--- config.mk ---
export PLATFORM = ihp-sg13g2
export DESIGN_NAME = sc_io_responder
export DESIGN_NICKNAME = d
export VERILOG_FILES = /design/src/rtl/sc_io_pkg.sv /design/src/rtl/hex_to_seg7.sv /design/src/rtl/sc_io_responder.sv
export SDC_FILE = /design/constraint.sdc
export NUM_CORES = 1
export LEC_CHECK = 0
export ABC_CLOCK_PERIOD_IN_PS = 1640
export BUFFER_PORTS_ARGS = -buffer_cell sg13g2_buf_1
export CORE_UTILIZATION = 57
export CTS_CLUSTER_DIAMETER = 60
export DETAILED_ROUTE_END_ITERATION = 6
export PLACE_DENSITY = 0.93
export RECOVER_POWER = 100
export SLEW_MARGIN = 40
export SYNTH_ARGS = -nofsm -noshare
export SYNTH_HDL_FRONTEND = slang
export SYNTH_SLANG_ARGS = --single-unit
--- constraint.sdc ---
create_clock -name clock -period 1.64 [get_ports clock]
set_clock_uncertainty 0.05 [all_clocks]
set_input_delay 0.164 -clock clock [delete_from_list [all_inputs] [get_ports clock]]
set_output_delay 0.164 -clock clock [all_outputs]
set_load 0.01 [all_outputs]
--- src/rtl/sc_io_pkg.sv ---
// Shared constants for the memory-mapped switch / seven-segment / timer responder.
package sc_io_pkg;

    localparam logic [3:0] OFS_SW       = 4'd0;
    localparam logic [3:0] OFS_SW_EDGE  = 4'd1;
    localparam logic [3:0] OFS_HEX_DATA = 4'd4;
    localparam logic [3:0] OFS_HEX_CTRL = 4'd5;
    localparam logic [3:0] OFS_TIMER    = 4'd8;

    localparam logic [31:0] DEFAULT_BASE_ADDR       = 32'hFFFF_FF00;
    localparam int unsigned DEFAULT_DEBOUNCE_CYCLES = 16;

    // Display enabled, no digit blanked: every digit shows "0" out of reset.
    localparam logic [6:0] HEX_CTRL_RESET = 7'b000_0001;

endpackage

--- src/rtl/hex_to_seg7.sv ---
// Hex nibble to active-low seven-segment pattern, bit order {g,f,e,d,c,b,a}.
module hex_to_seg7 (
    input  logic [3:0] digit_i,
    output logic [6:0] seg_o
);

    always_comb begin
        case (digit_i)
            4'h0:    seg_o = 7'b1000000;
            4'h1:    seg_o = 7'b1111001;
            4'h2:    seg_o = 7'b0100100;
            4'h3:    seg_o = 7'b0110000;
            4'h4:    seg_o = 7'b0011001;
            4'h5:    seg_o = 7'b0010010;
            4'h6:    seg_o = 7'b0000010;
            4'h7:    seg_o = 7'b1111000;
            4'h8:    seg_o = 7'b0000000;
            4'h9:    seg_o = 7'b0010000;
            4'hA:    seg_o = 7'b0001000;
            4'hB:    seg_o = 7'b0000011;
            4'hC:    seg_o = 7'b1000110;
            4'hD:    seg_o = 7'b0100001;
            4'hE:    seg_o = 7'b0000110;
            default: seg_o = 7'b0001110;
        endcase
    end

endmodule

--- src/rtl/sc_io_responder.sv ---
// Memory-mapped I/O responder: debounced switches with edge latch, six-digit hex display
// and a free-running timer, all in one 64-byte window.
module sc_io_responder
    import sc_io_pkg::*;
#(
    parameter int unsigned DEBOUNCE_CYCLES = DEFAULT_DEBOUNCE_CYCLES,
    parameter logic [31:0] BASE_ADDR       = DEFAULT_BASE_ADDR
) (
    input  logic        clock,
    input  logic        resetn,
    input  logic [31:0] addr,
    input  logic [31:0] wdata,
    input  logic        we,
    output logic        sel,
    output logic [31:0] rdata,
    input  logic [7:0]  switch_input,
    output logic [6:0]  hex0,
    output logic [6:0]  hex1,
    output logic [6:0]  hex2,
    output logic [6:0]  hex3,
    output logic [6:0]  hex4,
    output logic [6:0]  hex5
);

    localparam logic [15:0] CntMax  = 16'(DEBOUNCE_CYCLES - 1);
    localparam logic [15:0] CntLoad = 16'(DEBOUNCE_CYCLES - 2);

    logic [7:0]  sync1_q, sync2_q;
    logic [7:0]  cand_q, cand_d;
    logic [15:0] cnt_q, cnt_d;
    logic [7:0]  sw_q, sw_d;
    logic [7:0]  edge_q, edge_d;
    logic [23:0] hex_data_q, hex_data_d;
    logic [6:0]  hex_ctrl_q, hex_ctrl_d;
    logic [31:0] timer_q, timer_d;

    logic       wr;
    logic [3:0] ofs;
    logic       unused_addr;

    assign sel         = (addr[31:6] == BASE_ADDR[31:6]);
    assign ofs         = addr[5:2];
    assign wr          = we & sel;
    assign unused_addr = ^addr[1:0];

    always_comb begin
        cand_d = cand_q;
        cnt_d  = cnt_q;
        sw_d   = sw_q;
        if (sync2_q != cand_q) begin
            cand_d = sync2_q;
            cnt_d  = '0;
        end else if (cnt_q != CntMax) begin
            cnt_d = cnt_q + 16'd1;
            // The stable register follows on the edge the counter reaches its ceiling.
            if (cnt_q == CntLoad) begin
                sw_d = cand_q;
            end
        end

        edge_d = edge_q;
        if (wr && ofs == OFS_SW_EDGE) begin
            edge_d = edge_q & ~wdata[7:0];
        end
        edge_d = edge_d | (sw_q ^ sw_d);

        hex_data_d = (wr && ofs == OFS_HEX_DATA) ? wdata[23:0] : hex_data_q;
        hex_ctrl_d = (wr && ofs == OFS_HEX_CTRL) ? wdata[6:0]  : hex_ctrl_q;
        timer_d    = (wr && ofs == OFS_TIMER)    ? wdata       : timer_q + 32'd1;
    end

    always_ff @(posedge clock or negedge resetn) begin
        if (!resetn) begin
            sync1_q    <= '0;
            sync2_q    <= '0;
            cand_q     <= '0;
            cnt_q      <= '0;
            sw_q       <= '0;
            edge_q     <= '0;
            hex_data_q <= '0;
            hex_ctrl_q <= HEX_CTRL_RESET;
            timer_q    <= '0;
        end else begin
            sync1_q    <= switch_input;
            sync2_q    <= sync1_q;
            cand_q     <= cand_d;
            cnt_q      <= cnt_d;
            sw_q       <= sw_d;
            edge_q     <= edge_d;
            hex_data_q <= hex_data_d;
            hex_ctrl_q <= hex_ctrl_d;
            timer_q    <= timer_d;
        end
    end

    always_comb begin
        rdata = '0;
        if (sel) begin
            case (ofs)
                OFS_SW:       rdata = {24'd0, sw_q};
                OFS_SW_EDGE:  rdata = {24'd0, edge_q};
                OFS_HEX_DATA: rdata = {8'd0, hex_data_q};
                OFS_HEX_CTRL: rdata = {25'd0, hex_ctrl_q};
                OFS_TIMER:    rdata = timer_q;
                default:      rdata = '0;
            endcase
        end
    end

    logic [6:0] seg_raw [6];
    logic [6:0] seg     [6];

    for (genvar k = 0; k < 6; k++) begin : g_digit
        hex_to_seg7 u_seg (
            .digit_i (hex_data_q[4*k +: 4]),
            .seg_o   (seg_raw[k])
        );
        assign seg[k] = (!hex_ctrl_q[0] || hex_ctrl_q[k+1]) ? 7'h7F : seg_raw[k];
    end

    assign hex0 = seg[0];
    assign hex1 = seg[1];
    assign hex2 = seg[2];
    assign hex3 = seg[3];
    assign hex4 = seg[4];
    assign hex5 = seg[5];

endmodule

==> metrics, run 1 <==
status=finished with violations; failing checks=fanout limit; largest net degree at the start of global routing=17; Rel. slew slack=0.8365; grt Metal2 use=0.2892; WS Path Type=register to register; Top Usage Layer GRT=Metal2; clock latency on the worst-skew pair=0.36 ns; Metal3 Usage GRT=0.1590; post-synthesis cell type count=31; GPL Wtd Cong=0.5933; Final WS setup=about 0.057 ns; worst slack at placement=0.06745 ns; Layout Nets=1130; initial core utilization=0.5840; worst slew pin tran=0.4101 ns; Horiz. Die Dim=between 150 and 200 µm; Root Driver=buf_8; CP endpoint=timer_q[30]$_DFF_PN0_; Final min period=1.583 ns; Post-Synthesis Cell Area=12930 µm²; vias per cell=6.295; Avg Cell Area, Syn=16.09 µm²; Setup crit end kind=register; IO Port Bufs=147; leakage=510.2 nW; max-slew violation count=0; area delta synth->final=25.80%; Syn Inst Count=804; f_max=631.8 MHz; final instance area=~16000 µm²; Primary FF master, synth=dfrbpq_1; Initial DRT Pass Iterations=5; Tcrit/Tclk final=0.9651; final hold violations=0; worst endpoint required time=1.83 ns; clock sinks=119; hold slack=0.02327 ns; RSZ-0062 raised after global routing=yes; DP HPWL=20.45 mm; full die area=34460 µm²; R2R Setup Slk=0.06 ns; GRT Metal4 Usage=0.01211; final antenna-violating net count=0; Max VDD drop=6488 µV; Num CTS Buffers=49; max-fanout violation count=1; reg2reg start=timer_q[5]$_DFF_PN0_; largest fanout on the critical path=7; P per Cell Area=503.9 nW/µm²; synth warn=1; GRT overflow=0; R2R cell count=5; Clock H-tree levels=5; flops & latches, synth=119; via count=about 6700; die height=185.6 µm; CTS tree=built; initial antenna violation count=0; post-synth net total=879; critical path startpoint=timer_q[5]$_DFF_PN0_; Tot Pwr=8.199 mW; Worst R2R End=timer_q[30]$_DFF_PN0_; global-route wire length before repair=44.42 mm; fraction of layout cells with a size suffix above 1=0.07156; register area share after synthesis=0.4507; Max-Cap Viols=0; tap cells=0; clock buffer depth=3; DRC Markers=0; Clock transition at path regs=0.02 ns; crit path DAT=1.77 ns; final setup vio count=0; Core Region=between 20000 and 25000 µm²; DR iter-0 viols=535; Antenna diodes=0; total track usage=0.1113; DR WL/cell=27.42 µm; most frequent cells in the layout=buf_1 (229), dfrbpq_1 (118), mux2_1 (74); IO Pins=150; drt total wl=29.12 mm; Row Count=39; Hold Path Class=input port to register; most common cell after layout, fill and taps aside=buf_1; dpl cell area=14130 µm²; vias in the first global route=6577; CP startpoint kind=register
-- power breakdown --
part / switching [mW] / internal (mW)
clock network: 1.18 / 2.90
registers: 0.0113 / 3.90
logic: 0.107 / 0.0971
total: 1.30 / 6.90
-- critical path: stages, from the launching register on --
cell	delay (ns)
dfrbpq_1	0.24
nand4_1	0.32
or4_1	0.37
nor4_1	0.22
xor2_1	0.16
mux2_1	0.11
-- cell usage after synthesis (9+ instances only) --
library cell / number / area [µm²]
o21ai_1: 59 / 535.2
nand2_1: 58 / 420.9
nor3_1: 19 / 172.4
dfrbpq_1: 119 / 5830
mux2_1: 74 / 1343
buf_2: 9 / 81.65
xor2_1: 26 / 377.4
and2_1: 29 / 263.1
buf_1: 60 / 435.5
xnor2_1: 34 / 493.5
nand2b_1: 20 / 181.4
nand4_1: 18 / 196.0
a21oi_1: 39 / 353.8
nand3b_1: 9 / 114.3
inv_1: 28 / 152.4
nor4_1: 13 / 141.5
nor2_1: 64 / 464.5
or2_1: 11 / 99.79
nand3_1: 40 / 362.9
nor2b_1: 17 / 154.2
a22oi_1: 27 / 292.9
-- worst min path at each step --
stage	end	start	depth (start not counted)
floorplan	sync2_q[0]$_DFF_PN0_	sync1_q[0]$_DFF_PN0_	0
global placement	sync2_q[0]$_DFF_PN0_	sync1_q[0]$_DFF_PN0_	0
detailed placement	sync2_q[5]$_DFF_PN0_	sync1_q[5]$_DFF_PN0_	0
CTS	hex_ctrl_q[5]$_DFFE_PN0P_	wdata[5]	2
global route	timer_q[4]$_DFF_PN0_	wdata[4]	2
finish	timer_q[4]$_DFF_PN0_	wdata[4]	2
-- per-layer routing --
metal / part of all wire / routed length, µm
Metal3: 0.41 / 11990
Metal4: 0.062 / 1816
Metal2: 0.52 / 15280
Metal5: 0.0011 / 31
-- metrics by stage --
| step | cells | setup TNS, ns | util |
|---|---|---|---|
| 3_3_place_gp | 965 | 0 | 0.6377 |
| 4_1_cts | 1056 | 0 | 0.7322 |
| 5_1_grt | 1062 | -0.08567 | 0.7347 |
| 6_report | 1062 | 0 | 0.7347 |
| 2_1_floorplan | 804 | 0 | - |
| 3_5_place_dp | 965 | 0 | 0.6377 |
-- flip-flops by register name, summed over array words and instances, names as in the netlist --
register    cells
sync2_q         8
hex_ctrl_q      7
timer_q        32
sync1_q         8
cnt_q          16
cand_q          8
edge_q          8
sw_q            8
hex_data_q     24
-- timing repair --
item / CTS / global route
setup buffers: 0 / 5
hold buffers: 33 / 1
resized for setup: 0 / 13
endpoints found under the setup margin: 0 / 34
endpoints found under the hold margin: 49 / 1
-- cell type report --
type,instances,area [µm²]
repair buffers,275,2357
clock buffers,49,1504
inverters,28,156.0
flip-flops and latches,119,5831
clock inverters,9,48.99
fillers,873,5877
multi-input cells,582,6374
-- logic make-up (layout without fill, tap and decap cells) --
| kind of cell | count (synthesis) | in the layout | share of synthesized area |
|---|---|---|---|
| AND/OR/NAND/NOR | 315 | 315 | 0.2190 |
| AO/OA/AOI/OAI | 133 | 133 | 0.09994 |
| flip-flops | 119 | 119 | 0.4507 |
| buffers and inverters | 103 | 361 | 0.05920 |
| multiplexers | 74 | 74 | 0.1038 |
| XOR/XNOR | 60 | 60 | 0.06734 |
No activity file was read; power rests on OpenSTA's default activity.
==> inputs of run 2 (changes only) <==
Settings changed: ABC_AREA set to 1, CORE_UTILIZATION 57 to 56, PLACE_DENSITY 0.93 to 0.92.
==> metrics, run 2 <==
Primary FF master, synth=dfrbpq_1; post-synthesis cell type count=30; DR iter-0 viols=765; register area=around 5800 µm²; final hold violations=0; RSZ-0062 raised after global routing=yes; via count=7893; worst slew pin tran=0.3364 ns; Clock H-tree levels=5; initial core utilization=0.5687; Post-Route Utilization=0.7580; Root Driver=buf_8; Rel. slew slack=0.8658; fraction of layout cells with a size suffix above 1=0.1101; CP cell instances=inv_2 > nor3_2 > nand4_1 > nor3_2 > nand4_1 > buf_2 > nor3_2 > nand4_1 > nor3_2 > nand4_1 > nor3_2 > buf_8 > nand2_2 > buf_1 > nand2_2 > nand3_1 > o21ai_1; total track usage=0.1274; Num CTS Buffers=49; IO Port Bufs=about 150; Avg Cell Area, Syn=13.69 µm²; simple-gate portion of the synthesized area=0.2635; IO Pins=150; Post-Synthesis Cell Area=12480 µm²; Max VDD drop=11610 µV; largest fanout on the critical path=8; clock sinks=119; tap cells=0; most used cell, CP=nor3_2; register area share after synthesis=0.4673; largest family of logic cells by synthesized area=simple AND/OR/NAND/NOR gates; DRC Markers=0; die height=184.3 µm; vias in the first global route=7372; max-fanout violation count=1; Row Count=39; slowest cell delay on critical path=0.19 ns; Layout Nets=1310; Synth top area share=0.4673; compound-gate portion of the synthesized area=0.1391; WS Path Type=register to register; flops & latches, synth=119; Core Region=~22000 µm²; most common cell after layout, fill and taps aside=buf_1; DP HPWL=21.32 mm; CTS tree=built; max-slew violation count=0; xor and xnor area share after synthesis=0.02327; CP max stage cell=dfrbpq_1; Clock transition at path regs=0.02 ns; Tot Pwr=8.262 mW; Initial DRT Pass Iterations=4; Max-Cap Viols=0; GPL Wtd Cong=0.4972; worst endpoint required time=1.81 ns; largest net degree at the start of global routing=17; status=finished with violations; Tcrit/Tclk final=1.304; Hold Path Class=input port to register; most frequent cells in the layout=buf_1 (270), inv_1 (129), dfrbpq_1 (114); initial antenna violation count=0; most common library cells after synthesis=inv_1 (135), dfrbpq_1 (119), nand2_1 (119); Antenna diodes=0; Synth area leader=dfrbpq_1; clock buffer depth=3; final antenna-violating net count=0; max reg flops=32; vias per cell=6.345; top flop regs=timer_q: 32 flops, hex_data_q: 24 flops, cnt_q: 16 flops; CP startpoint kind=register; Final min period=about 2.1 ns; clock latency on the worst-skew pair=0.37 ns; area delta synth->final=33.28%; Setup crit end kind=register; crit path DAT=2.31 ns; Top reg by flops=timer_q; synth warn=1; Final WS setup=-0.4992 ns; GRT overflow=0; final setup vio count=19; Horiz. Die Dim=184.3 µm; f_max=approximately 470 MHz; global-route wire length before repair=50.22 mm; Syn Inst Count=911; leakage=478.4 nW; mux contribution to synthesized area=0.01454; full die area=between 30000 and 40000 µm²; Filler cells=856; P per Cell Area=496.9 nW/µm²; most numerous cell in the Yosys netlist=inv_1; drt total wl=32.16 mm; area of the multi-input gates=5634 µm²; post-synth net total=about 1000; dominant cells by area after synthesis=dfrbpq_1 (47%), o21ai_1 (7.6%), nand2_1 (6.9%); hold slack=roughly 0.02 ns; failing checks=fanout limit, setup timing; DR WL/cell=25.86 µm
-- run 2: cell count changes after synthesis, moves of 23 or more --
cell     previous run  this run
mux2_1             74        10
and2_1             29         2
nor2_1             64       107
o21ai_1            59       105
nand3_1            40        68
inv_1              28       135
nand2_1            58       119
xnor2_1            34        11
-- run 2: area by class of cell --
| cell class | count | share of cell area |
|---|---|---|
| repair buffers | 327 | 0.1692 |
| multi-input cells | 602 | 0.3388 |
| clock inverters | 9 | 0.002946 |
| flip-flops and latches | 119 | 0.3512 |
| inverters | 136 | 0.04649 |
| clock buffers | 51 | 0.09134 |
-- run 2: cells by family (layout without fill, tap and decap cells) --
| family | after synthesis | in the layout |
|---|---|---|
| flops | 119 | 119 |
| mux | 10 | 10 |
| compound gates | 181 | 181 |
| buf+inv | 190 | 523 |
| xor+xnor | 20 | 20 |
| simple gates | 391 | 391 |
-- run 2: repair_timing --
action                                 in CTS  in global routing
endpoints found under the hold margin      52                  0
hold buffers                               35                  0
gates resized for setup                    21                 36
pin swaps                                  15                 15
setup buffers                              65                 28
setup endpoints to repair                  17                 61
-- run 2: path summary, 6_finish.rpt --
path                                      startpoint                   endpoint  slack [ns]  cells after the start
min in group asynchronous                     resetn      cnt_q[11]$_DFFE_PN0P_        0.22                      2
worst max register to register  timer_q[2]$_DFF_PN0_      timer_q[27]$_DFF_PN0_       -0.50                     17
max in group asynchronous                     resetn      timer_q[21]$_DFF_PN0_        0.84                      4
worst min-delay path                        wdata[6]  hex_data_q[6]$_DFFE_PN0P_        0.02                      3
worst max-delay path            timer_q[2]$_DFF_PN0_      timer_q[27]$_DFF_PN0_       -0.50                     17
worst min register to register  sync1_q[7]$_DFF_PN0_       sync2_q[7]$_DFF_PN0_        0.14                      0
-- run 2: worst max-delay path, delay by kind of cell (launching register included) --
kind,cells,cell delay [ns]
AOI/OAI and AO/OA,1,0.04
buffers and inverters,4,0.35
DFF,1,0.19
and+or+nand+nor,12,1.35
-- run 2: layer usage --
metal   global-route usage  vias up  wire length [µm]
Metal1                   -     3766                 -
Metal3              0.1622      505             11740
Metal4             0.01033        4              3021
Metal5                   0        -                20
Metal2              0.3609     3618             17380
-- run 2: per-stage QoR --
stage | setup TNS [ns] | setup slack [ns] | instances | area [µm²]
floorplan | -5.445 | -0.5517 | 911 | 12530
global placement | -2.460 | -0.2769 | 1107 | 14060
detailed placement | -3.847 | -0.3904 | 1107 | 14060
CTS | -4.999 | -0.4127 | 1265 | 16710
global route | -10.46 | -0.7144 | 1244 | 16630
finish | -6.260 | -0.4992 | 1244 | 16630
-- run 2: power by group --
group          switching, mW  total (mW)  internal, mW
Clock                   1.19        4.11          2.92
Combinational          0.136       0.246         0.110
Sequential            0.0151        3.91          3.89
Total                   1.34        8.26          6.92
